===== src/rtl/chunked_subtractor.sv =====
// chunked_subtractor
//   Multi-cycle subtractor: d = a - b - borrow_in over BITS bits, computed
//   CHUNK bits per clock with the borrow carried between slices in a register.
//   The borrow chain is continuous across slices, so the result is identical
//   to a single BITS-wide subtraction (modulo 2^BITS).
//
// Handshakes (both sides): a transfer happens on a rising _clk edge where
//   valid & ready are both 1. The producer keeps operands stable while
//   _in_valid=1 and _in_ready=0. _out_valid stays high and _d_out/_b_out/_v_out
//   stay stable until _out_ready is seen. Neither ready nor valid depends
//   combinationally on the opposite side's signal.
//
// Ports:
//   _clk, _rst       clock (rising edge), asynchronous active-high reset
//   _in_valid/_in_ready, _a_in, _b_in, _b_in_borrow   operand side
//   _out_valid/_out_ready, _d_out, _b_out, _v_out     result side
//     _b_out : 1 iff unsigned a < b + borrow_in
//     _v_out : signed two's-complement overflow
//   _dbg_state       current FSM state (0=IDLE, 1=RUN, 2=DONE)

module chunked_subtractor #(
  parameter int BITS  = 32,
  parameter int CHUNK = 8
) (
  input  logic            _clk,
  input  logic            _rst,
  input  logic            _in_valid,
  output logic            _in_ready,
  input  logic [BITS-1:0] _a_in,
  input  logic [BITS-1:0] _b_in,
  input  logic            _b_in_borrow,
  output logic            _out_valid,
  input  logic            _out_ready,
  output logic [BITS-1:0] _d_out,
  output logic            _b_out,
  output logic            _v_out,
  output logic [1:0]      _dbg_state
);

  localparam int NCHUNK = BITS / CHUNK;
  localparam int IDXW   = (NCHUNK > 1) ? $clog2(NCHUNK) : 1;
  localparam logic [IDXW-1:0] LAST_IDX = IDXW'(NCHUNK - 1);

  generate
    if (CHUNK < 1 || (BITS % CHUNK) != 0) begin : g_bad_chunk
      $error("chunked_subtractor: BITS must be a positive multiple of CHUNK");
    end
  endgenerate

  typedef enum logic [1:0] {
    S_IDLE = 2'd0,
    S_RUN  = 2'd1,
    S_DONE = 2'd2
  } state_t;

  state_t          state_q, state_d;
  logic [BITS-1:0] a_q, a_d;
  logic [BITS-1:0] b_q, b_d;
  logic [BITS-1:0] dif_q, dif_d;
  logic            borrow_q, borrow_d;
  logic [IDXW-1:0] idx_q, idx_d;
  logic            bout_q, bout_d;
  logic            vout_q, vout_d;

  logic [CHUNK-1:0] a_slice, b_slice, diff_slice;
  logic             slice_borrow;

  // Select the current slice with constant part-selects so every mux leg is static.
  always_comb begin
    a_slice = '0;
    b_slice = '0;
    for (int k = 0; k < NCHUNK; k++) begin
      if (idx_q == IDXW'(k)) begin
        a_slice = a_q[k*CHUNK +: CHUNK];
        b_slice = b_q[k*CHUNK +: CHUNK];
      end
    end
  end

  // CHUNK-bit ripple-borrow chain in generate/propagate form:
  //   generate  : a=0, b=1 always borrows
  //   propagate : a==b passes the incoming borrow through
  always_comb begin
    logic bc;
    bc         = borrow_q;
    diff_slice = '0;
    for (int i = 0; i < CHUNK; i++) begin
      diff_slice[i] = a_slice[i] ^ b_slice[i] ^ bc;
      bc = (~a_slice[i] & b_slice[i]) | (~(a_slice[i] ^ b_slice[i]) & bc);
    end
    slice_borrow = bc;
  end

  // Next-state and datapath update.
  always_comb begin
    state_d  = state_q;
    a_d      = a_q;
    b_d      = b_q;
    dif_d    = dif_q;
    borrow_d = borrow_q;
    idx_d    = idx_q;
    bout_d   = bout_q;
    vout_d   = vout_q;
    case (state_q)
      S_IDLE: begin
        if (_in_valid) begin
          a_d      = _a_in;
          b_d      = _b_in;
          borrow_d = _b_in_borrow;
          idx_d    = '0;
          state_d  = S_RUN;
        end
      end
      S_RUN: begin
        for (int k = 0; k < NCHUNK; k++) begin
          if (idx_q == IDXW'(k)) dif_d[k*CHUNK +: CHUNK] = diff_slice;
        end
        borrow_d = slice_borrow;
        if (idx_q == LAST_IDX) begin
          // The last slice holds the sign bit, so diff_slice[CHUNK-1] is diff[BITS-1].
          bout_d  = slice_borrow;
          vout_d  = (a_q[BITS-1] != b_q[BITS-1]) & (diff_slice[CHUNK-1] != a_q[BITS-1]);
          state_d = S_DONE;
        end else begin
          idx_d = idx_q + IDXW'(1);
        end
      end
      S_DONE: begin
        if (_out_ready) state_d = S_IDLE;
      end
      default: state_d = S_IDLE;
    endcase
  end

  always_ff @(posedge _clk or posedge _rst) begin
    if (_rst) begin
      state_q  <= S_IDLE;
      a_q      <= '0;
      b_q      <= '0;
      dif_q    <= '0;
      borrow_q <= 1'b0;
      idx_q    <= '0;
      bout_q   <= 1'b0;
      vout_q   <= 1'b0;
    end else begin
      state_q  <= state_d;
      a_q      <= a_d;
      b_q      <= b_d;
      dif_q    <= dif_d;
      borrow_q <= borrow_d;
      idx_q    <= idx_d;
      bout_q   <= bout_d;
      vout_q   <= vout_d;
    end
  end

  // Handshake outputs come straight from the state register.
  assign _in_ready  = (state_q == S_IDLE);
  assign _out_valid = (state_q == S_DONE);
  assign _d_out     = dif_q;
  assign _b_out     = bout_q;
  assign _v_out     = vout_q;
  assign _dbg_state = state_q;

endmodule


===== config.mk =====
export PLATFORM = asap7
export DESIGN_NAME = chunked_subtractor
export DESIGN_NICKNAME = d
export VERILOG_FILES = /design/src/rtl/chunked_subtractor.sv
export SDC_FILE = /design/constraint.sdc
export NUM_CORES = 1
export LEC_CHECK = 0
export BUFFER_PORTS_ARGS = -buffer_cell BUFx2_ASAP7_75t_R
export CAP_MARGIN = 20
export CORE_AREA = 2.5 2.5 14.9 15.1
export CORNER = WC
export CTS_BUF_LIST = BUFx16f_ASAP7_75t_R
export DETAILED_ROUTE_END_ITERATION = 12
export DIE_AREA = 0 0 17.4 17.6
export PLACE_DENSITY_LB_ADDON = 0.1
export SYNTH_ARGS = -nofsm -noshare
export SYNTH_HDL_FRONTEND = slang
export SYNTH_SLANG_ARGS = --single-unit

===== constraint.sdc =====
# times in ps, capacitances in fF
create_clock -name _clk -period 960 [get_ports _clk]
set_input_delay 192 -clock _clk [delete_from_list [all_inputs] [get_ports _clk]]
set_output_delay 192 -clock _clk [all_outputs]
set_load 5 [all_outputs]

==> flow_summary.yaml, run 1 <==
clock_tree:
  cts-hold-fix-buffers: 0
  cts_max_level: 3
  clock_latency_ps: 69
  cts-root-buf: "BUFx16f"
  cts_tree: "done"
  clk_pin_slew_ps: 17
  cts_made_buffers: 9
  clkSinkCount: 103
  clockBufferDepth: 2
drt:
  postRouteAntennaNets: 0
  wl_per_cell_um: 2.09
  routed_wl_mm: 1.71
  dr.pass1.iters: 4
  vias_per_cell: 6.35
  vias: 5198
  drc_errors: 0
  drt-initial-drc-count: 200
pwr:
  pwr-share-seq: 0.298
  clkPwrFrac: 0.124
  sw_frac_of_total: 0.405
  p_comb_frac: 0.579
  ir_drop_uv: 2090
  internal-power_mw: 0.434
  leakagePower_nw: 832
  p_switching_mw: 0.296
  total_power_mw: 0.731
  p_per_area_mw_per_mm2: 7820
sta:
  drv_slew: 0
  period_needed_ps: 913
  clock.fmax_ghz: 1.10
  finalCritPeriodShare: 0.951
  fin_skew_ps: 6.31
  finalSetupViolCount: 0
  fin_hold_ws_ps: 102
  worst_slew_pin_slew_ps: 281
  rsz0062_at_grt: "yes"
  tns_ps: 0
  slew_headroom: 0.121
  hold_viol: 0
  setup_ws_ps: 47.1
die:
  die_w_um: 17.4
  core_um2: 150
  floorplan.initialDensity: 0.511
  ioPinCount: 107
  dieArea_um2: 306
  row_count: 45
  dieHeight_um: 17.6
layout:
  areaGrowthSynthToFinish_pct: 22.2
  layout-drive-gt1-share: 0.395
  finalNetCount: 801
  diodes: 0
  fillerInstances: 854
worst_hold_path:
  worstHoldStart: "a_q[13]"
  hold_depth: 2
  whs_endpoint: "a_q[13]"
  worstHoldPathType: "register to register"
setup_path:
  slowest_delay_ps: 109
  crit_arrival_ps: 947
  reg2reg_to: "_v_out"
  cp_slowest_cell: "DFFASRHQNx1"
  worstSetupPathType: "register to register"
  required_ps: 994
  path_cells: "BUFx10 -> AND2x4 -> AO21x1 -> OA21x2 -> FAx1 -> INVx1 -> FAx1 -> INVx1 -> FAx1 -> INVx1 -> FAx1 -> INVx1 -> FAx1 -> FAx1 -> INVx1 -> FAx1 -> FAx1 -> BUFx2 -> AND3x1 -> OR3x1 -> OA21x2"
  crit_top_cell: "FAx1"
  worst_r2r_path_depth: 21
  cp_top_family: "adder cells"
  end_kind: "register"
  worstSetupStartpointType: "register"
  worst-path-max-fanout: 10
  r2r-start: "idx_q[1]"
  rrSetupSlack_ps: 47
  crit_buf_inv: 7
logic_synthesis:
  synth_area_leaders: "DFFASRHQNx1 (51%), OA21x2 (14%), NAND2x1 (11%)"
  yosysUniqueCellTypes: 24
  synth_area_leader_cell: "DFFASRHQNx1"
  synth_top_area_share: 0.511
  syn_area_per_cell_um2: 0.146
  ys_seq_area_frac: 0.511
  synth_commonest_cells: "OA21x2 (106), DFFASRHQNx1 (103), NAND2x1 (95)"
  syn_inst: 524
  async_flop_share: 1.00
  ys_seq_elements: 103
  synth_flop_cell: "DFFASRHQNx1"
  post-synth-top-count-cell: "OA21x2"
  ys.warnings.count: 1
  netlist_area_um2: 76.5
place:
  globalplace.congestion: 0.561
  port_buffers: 106
  pre_cts_ws_ps: 43.0
  dp_hpwl_mm: 1.30
flow_run:
  cap_violations: 0
global_route:
  overflow: 0
  grt_pass1_vias: 4912
  grt_pass1_wl_mm: 2.64
  grt_use_total: 0.0685
  grt_max_degree: 112
outcome:
  status: "complete, no violations"
-- registers in the layout (all words and copies together), names as in the netlist --
name,cells
_d_out,32
b_q,32
_dbg_state,2
borrow_q,1
a_q,32
_v_out,1
idx_q,2
_b_out,1
-- tightest hold or removal path, delay by kind of cell, from the launching register on --
family             cells  cell delay [ps]
DFF                    1               84
AOI/OAI and AO/OA      1               24
and+or+nand+nor        1               16
-- kinds of logic after synthesis --
family	count (synthesis)	synth area share
and+or+nand+nor	130	0.150
DFF	103	0.511
adders and majority gates	8	0.0214
other	1	0.000572
buffers and inverters	114	0.0936
AOI/OAI and AO/OA	168	0.224
-- routing by layer --
metal  wire, µm  part of all wire  vias up  global-route usage
M3          769              0.45      328               0.121
M1            -                 -     1947                   -
M6            0                 0        0                   0
M7            0                 0        -                   0
M4          203              0.12       73              0.0323
M5          143             0.083        0              0.0416
M2          598              0.35     2850               0.145
-- worst max path at each step --
stage / startpoint / to / slack (ps) / cells after the start
global route: idx_q[0] / _v_out / -1 / 20
global placement: idx_q[1] / _v_out / 60 / 21
finish: idx_q[1] / _v_out / 47 / 21
detailed placement: idx_q[1] / _v_out / 43 / 21
floorplan: idx_q[1] / _v_out / 25 / 23
CTS: idx_q[1] / _v_out / 39 / 21
-- metrics by stage --
stage	cell area, µm²	cells	util
2_1_floorplan	80.9	626	-
3_3_place_gp	88.4	794	0.591
3_5_place_dp	88.4	794	0.591
4_1_cts	91.8	810	0.614
5_1_grt	93.4	819	0.624
6_report	93.4	819	0.624
-- layout make-up --
type                       count  area, µm²  share of cell area
tap                           90       2.62              0.0281
clock buffer                   9       2.89              0.0309
timing repair buffer         124       10.1               0.108
sequential                   103       39.0               0.418
multi-input combinational    306       30.3               0.324
clock inverter                 7      0.481             0.00515
inverter                      77       3.51              0.0376
tie                          103       4.51              0.0482
-- layout by cell type, fill, tap and decap left out, drive strengths merged, types with 4 or more instances in the layout --
cell type,n
BUF,133
OA211,18
NAND2,95
OA21,106
FA,8
OAI21,9
AND2,10
OR4,4
OR2,11
INV,84
AND3,4
AO21,33
DFFASRHQN,103
TIEHI,103
-- power groups by stage --
stage          sequential, mW  clock, mW  combinational, mW
2_1_floorplan           0.212          0              0.360
3_3_place_gp            0.219          0              0.407
3_5_place_dp            0.219          0              0.411
4_1_cts                 0.218     0.0911              0.412
5_1_grt                 0.221     0.0943              0.447
6_report                0.218     0.0903              0.423
-- repair_timing --
item,in CTS,in global routing
endpoints found under the setup margin,0,1
endpoints found under the hold margin,0,0
resized for setup,0,5
setup buffers,0,6
Note: power is estimated with default switching activity, not from simulation.
==> run 2, diff against run 1 <==
--- a/config.mk
+++ b/config.mk
@@ -7,11 +7,11 @@
 export LEC_CHECK = 0
 export BUFFER_PORTS_ARGS = -buffer_cell BUFx2_ASAP7_75t_R
 export CAP_MARGIN = 20
-export CORE_AREA = 2.5 2.5 14.9 15.1
+export CORE_AREA = 2.5 2.5 15.7 15.9
 export CORNER = WC
 export CTS_BUF_LIST = BUFx16f_ASAP7_75t_R
 export DETAILED_ROUTE_END_ITERATION = 12
-export DIE_AREA = 0 0 17.4 17.6
+export DIE_AREA = 0 0 18.2 18.4
 export PLACE_DENSITY_LB_ADDON = 0.1
 export SYNTH_ARGS = -nofsm -noshare
 export SYNTH_HDL_FRONTEND = slang
==> run 2 against run 1 <==
  * Power fell by 1.6%
  * Maximum frequency fell by 0.78%
  * Register-to-register slack got worse by 7 ps
  * Critical path type unchanged
  * Critical endpoint unchanged
==> flow_summary.yaml, run 2 (synthesis gave the netlist of run 1 again) <==
clock_tree:
  cts-root-buf: "BUFx16f"
  clock_latency_ps: 67
  cts_made_buffers: 9
  clockBufferDepth: 2
  clk_pin_slew_ps: 17
  cts_tree: "done"
  cts_max_level: 3
  clkSinkCount: 103
drt:
  dr_wl_m3_um: 807
  routed_wl_mm: 1.75
  m4_length_um: 177
  vias_per_cell: 6.30
  dr.pass1.iters: 3
  wl_m2_um: 655
  postRouteAntennaNets: 0
  vias: 5142
  drc_errors: 0
  wl_per_cell_um: 2.14
  drt-initial-drc-count: 168
worst_hold_path:
  hold_depth: 2
  worstHoldPathType: "register to register"
  worstHoldStart: "a_q[14]"
die:
  dieHeight_um: 18.4
  core_um2: 170
  floorplan.initialDensity: 0.450
  ioPinCount: 107
  die_w_um: 18.2
  row_count: 48
  dieArea_um2: 335
layout:
  diodes: 0
  fin_util: 0.541
  areaGrowthSynthToFinish_pct: 20.3
  fillerInstances: 936
  mostFrequentLayoutCells: "BUFx2 (113), OA21x2 (106), DFFASRHQNx1 (103), TIEHIx1 (103), NAND2x1 (95)"
  final_common_cell: "BUFx2"
  layout-drive-gt1-share: 0.385
  finalNetCount: 794
setup_path:
  crit_arrival_ps: 953
  crit_start: "idx_q[1]"
  worstSetupPathType: "register to register"
  crit_top_cell: "FAx1"
  cp.depth: 21
  cp_top_family: "adder cells"
  end_kind: "register"
  worstSetupStartpointType: "register"
  cp_slowest_cell: "DFFASRHQNx1"
  path_cells: "BUFx8 -> AND2x2 -> AO21x1 -> OA21x2 -> FAx1 -> INVx1 -> FAx1 -> INVx1 -> FAx1 -> INVx1 -> FAx1 -> INVx1 -> FAx1 -> FAx1 -> INVx1 -> FAx1 -> FAx1 -> BUFx2 -> AND3x1 -> OR3x1 -> OA21x2"
  worst_r2r_path_depth: 21
  worst-path-max-fanout: 35
  slowest_delay_ps: 86
  r2r-start: "idx_q[1]"
  crit_buf_inv: 7
  required_ps: 993
global_route:
  grt_pass1_vias: 4819
  grt_max_degree: 84
  overflow: 0
  grt_use_total: 0.0632
  grt_pass1_wl_mm: 2.68
pwr:
  leakagePower_nw: 797
  p_per_area_mw_per_mm2: 7820
  ir_drop_uv: 2180
sta:
  rsz0062_at_grt: "no"
  tns_ps: 0
  worst_slew_pin_slew_ps: 262
  drv_slew: 0
  fin_skew_ps: 5.43
  finalSetupViolCount: 0
  finalCritPeriodShare: 0.958
  slew_headroom: 0.181
  hold_viol: 0
  clock.fmax_ghz: 1.09
  period_needed_ps: 920
outcome:
  status: "complete, no violations"
place:
  globalplace.congestion: 0.572
  dp_hpwl_mm: 1.35
  port_buffers: 106
flow_run:
  cap_violations: 0
-- run 2: worst paths after layout --
kind / endpoint / slack (ps)
hold reg to reg: a_q[14] / 102
min in group asynchronous: _d_out[1] / 167
setup / recovery: _v_out / 40
setup reg to reg: _v_out / 40
max in group asynchronous: a_q[27] / 571
hold / removal: a_q[14] / 102
-- run 2: stage by stage --
| step | instances | total power [mW] | hold slack [ps] | setup WS, ps | instance area (µm²) |
|---|---|---|---|---|---|
| after floorplan | 626 | 0.572 | 98.3 | 25.0 | 80.9 |
| after global placement | 801 | 0.628 | 103 | 42.5 | 88.7 |
| after detailed placement | 801 | 0.632 | 102 | 29.3 | 88.7 |
| after CTS | 815 | 0.719 | 102 | 25.5 | 91.8 |
| after global routing | 816 | 0.750 | 105 | 0.950 | 92.0 |
| final | 816 | 0.719 | 102 | 40.0 | 92.0 |
-- run 2: report_power, final --
part | internal (mW) | total [mW] | switching (mW)
combinational | 0.191 | 0.413 | 0.221
clock | 0.0512 | 0.0867 | 0.0355
sequential | 0.182 | 0.219 | 0.0366
-- run 2: metal layers --
| metal | GRT usage | part of all wire |
|---|---|---|
| M2 | 0.138 | 0.37 |
| M3 | 0.115 | 0.46 |
| M4 | 0.0304 | 0.10 |
| M5 | 0.0286 | 0.061 |
| M6 | 0 | 0 |
| M7 | 0 | 0 |
-- run 2: final cells by class --
| class | instances | area [µm²] | share of cell area |
|---|---|---|---|
| clock buffer | 9 | 2.89 | 0.0314 |
| clock inverter | 5 | 0.262 | 0.00285 |
| inverter | 77 | 3.51 | 0.0382 |
| multi-input combinational | 306 | 30.2 | 0.329 |
| sequential | 103 | 39.0 | 0.425 |
| tap | 96 | 2.80 | 0.0304 |
| tie | 103 | 4.51 | 0.0490 |
| timing repair buffer | 117 | 8.73 | 0.0950 |
-- run 2: what timing repair did --
item                       4_1_cts  5_1_grt
gates resized for setup          0        3
setup endpoints to repair        0        1
setup buffers                    0        1
hold buffers                     0        0
-- run 2: worst min-delay path, stage by stage, from the launching register on --
cell         delay [ps]
DFFASRHQNx1          82
NAND2x1              17
OA21x2               25
==> run 3, diff against run 2 <==
--- a/config.mk
+++ b/config.mk
@@ -5,13 +5,14 @@
 export SDC_FILE = /design/constraint.sdc
 export NUM_CORES = 1
 export LEC_CHECK = 0
+export ABC_AREA = 1
 export BUFFER_PORTS_ARGS = -buffer_cell BUFx2_ASAP7_75t_R
 export CAP_MARGIN = 20
-export CORE_AREA = 2.5 2.5 15.7 15.9
+export CORE_AREA = 2.5 2.5 16.1 16.3
 export CORNER = WC
 export CTS_BUF_LIST = BUFx16f_ASAP7_75t_R
 export DETAILED_ROUTE_END_ITERATION = 12
-export DIE_AREA = 0 0 18.2 18.4
+export DIE_AREA = 0 0 18.6 18.8
 export PLACE_DENSITY_LB_ADDON = 0.1
 export SYNTH_ARGS = -nofsm -noshare
 export SYNTH_HDL_FRONTEND = slang
==> run 3 against run 2 <==
  * Maximum frequency up 1.2%
  * Core utilization down 0.65 points
  * Area after synthesis up 5.8%
  * Die area up 4.4%
  * Sequential share of layout area down 2.5 points
  * Count of clock-buffer cells in the layout unchanged
  * Register-to-register slack better by 11 ps
  * Critical endpoint unchanged
  * Largest cell class unchanged
==> flow_summary.yaml, run 3 <==
outcome:
  status: "complete, no violations"
sta:
  finalSetupViolCount: 0
  period_needed_ps: 909
  hold_viol: 0
  finalCritPeriodShare: 0.947
  drv_slew: 0
  setup_ws_ps: 51.1
  clock.fmax_ghz: 1.10
  rsz0062_at_grt: "no"
  slew_headroom: 0.263
  worst_slew_pin_slew_ps: 236
  fin_skew_ps: 5.83
global_route:
  grt_use_total: 0.0640
  grt_max_degree: 67
  grt_pass1_wl_mm: 2.80
  overflow: 0
  grt_pass1_vias: 5056
logic_synthesis:
  yosysUniqueCellTypes: 29
  synth_compound_area_frac: 0.195
  ys_seq_elements: 103
  ys.warnings.count: 1
  synth_flop_cell: "DFFASRHQNx1"
  synth_comb_area_leader: "simple AND/OR/NAND/NOR gates"
  syn_area_per_cell_um2: 0.144
  synth_xor_area_frac: 0
  async_flop_share: 1.00
  syn_inst: 560
  synth_commonest_cells: "DFFASRHQNx1 (103), NAND2x1 (103), OA21x2 (91)"
  synth_area_leaders: "DFFASRHQNx1 (48%), OA21x2 (11%), NAND2x1 (11%)"
  netlist_area_um2: 80.9
  ys_seq_area_frac: 0.483
  synth_fa_ha_area_frac: 0.0202
  synth_top_area_share: 0.483
  synth_area_leader_cell: "DFFASRHQNx1"
  synth-simple-area-share: 0.212
setup_path:
  crit_top_cell: "FAx1"
  worstSetupStartpointType: "register"
  required_ps: 993
  worst-path-max-fanout: 20
  end_kind: "register"
  reg2reg_to: "_v_out"
  cp_slowest_cell: "DFFASRHQNx1"
  path_cells: "BUFx6f -> NAND2x2 -> INVx2 -> BUFx2 -> AOI22x1 -> NAND2x1 -> FAx1 -> INVx1 -> FAx1 -> INVx1 -> FAx1 -> INVx1 -> FAx1 -> FAx1 -> INVx1 -> FAx1 -> FAx1 -> BUFx3 -> INVx1 -> NOR3x1 -> OAI21x1 -> NAND2x1"
  crit_arrival_ps: 942
  slowest_delay_ps: 99
  worst_r2r_path_depth: 22
  worstSetupPathType: "register to register"
  r2r-start: "idx_q[0]"
  rrSetupSlack_ps: 51
clock_tree:
  cts_max_level: 3
  clock_latency_ps: 68
  clockBufferDepth: 2
  cts_made_buffers: 9
  clkSinkCount: 103
  cts_tree: "done"
  clk_pin_slew_ps: 18
  cts-root-buf: "BUFx16f"
  cts-hold-fix-buffers: 0
die:
  ioPinCount: 107
  die_w_um: 18.6
  row_count: 50
  dieArea_um2: 350
  floorplan.initialDensity: 0.442
  core_um2: 183
  dieHeight_um: 18.8
drt:
  wl_per_cell_um: 2.13
  drt-initial-drc-count: 100
  vias: 5369
  vias_per_cell: 6.18
  routed_wl_mm: 1.85
  drc_errors: 0
  dr.pass1.iters: 4
  postRouteAntennaNets: 0
worst_hold_path:
  worstHoldPathType: "register to register"
  hold_depth: 2
  whs_endpoint: "a_q[19]"
  worstHoldStart: "a_q[19]"
flow_run:
  cap_violations: 0
layout:
  diodes: 0
  final_common_cell: "BUFx2"
  multi_input_area_um2: 34.6
  mostFrequentLayoutCells: "BUFx2 (116), DFFASRHQNx1 (103), TIEHIx1 (103), NAND2x1 (102), OA21x2 (91)"
  layout-drive-gt1-share: 0.326
  regArea_um2: 39.0
  finalNetCount: 842
  fillerInstances: 989
  areaGrowthSynthToFinish_pct: 20.9
place:
  globalplace.congestion: 0.585
  port_buffers: 106
  pre_cts_ws_ps: 13.1
  dp_hpwl_mm: 1.45
==> run 3: final cells by class <==
| type | instances | share of cell area |
|---|---|---|
| tie | 103 | 0.0461 |
| inverter | 88 | 0.0421 |
| sequential | 103 | 0.399 |
| multi-input combinational | 336 | 0.354 |
| clock buffer | 9 | 0.0295 |
| clock inverter | 6 | 0.00388 |
| tap | 100 | 0.0298 |
| timing repair buffer | 124 | 0.0952 |
==> run 3: stage by stage <==
stage                     hold slack [ps]  instances   util  TNS (ps)  area [µm²]
after floorplan                      98.3        662      -     -23.2        85.4
after global placement                104        853  0.515         0        94.2
after detailed placement              102        853  0.515         0        94.2
after CTS                             103        868  0.533         0        97.5
after global routing                  107        869  0.534         0        97.7
final                                 103        869  0.534         0        97.7
==> run 3: cells by family (layout without fill, tap and decap cells) <==
| group | after synthesis | in the layout |
|---|---|---|
| adder cells (fa/ha/maj) | 8 | 8 |
| other | 1 | 103 |
| flip-flops | 103 | 103 |
| AO/OA/AOI/OAI | 145 | 145 |
| AND/OR/NAND/NOR | 183 | 183 |
| buffers and inverters | 120 | 227 |
==> run 3: how the worst max path moves through the flow <==
stage          endpoint  depth (start not counted)  startpoint
6_report         _v_out                         22    idx_q[0]
5_1_grt          _v_out                         22    idx_q[0]
4_1_cts          _v_out                         22    idx_q[1]
3_5_place_dp     _v_out                         22    idx_q[1]
3_3_place_gp     _v_out                         22    idx_q[1]
2_1_floorplan    _v_out                         22    idx_q[0]
==> run 3: worst max-delay path, delay by kind of cell (launching register included) <==
family	cells	cell delay, ps
fa+ha+maj	7	297
buf+inv	9	313
simple gates	4	106
flops	1	99
compound gates	2	53
==> run 3: routing by layer <==
metal | vias up | GRT usage | wire length [µm]
M1 | 2037 | - | -
M2 | 2972 | 0.141 | 728
M3 | 282 | 0.118 | 823
M4 | 76 | 0.0277 | 181
M5 | 2 | 0.0285 | 118
M6 | 0 | 0 | 0
M7 | - | 0 | 0
==> run 3: what timing repair did <==
action                                  CTS  global route
setup buffers                             0             1
gates resized for setup                   0             3
endpoints found under the setup margin    0             1
Power of run 3 is not shown: default switching activity piles up to over one toggle a cycle in this logic, so the estimate is an artifact.
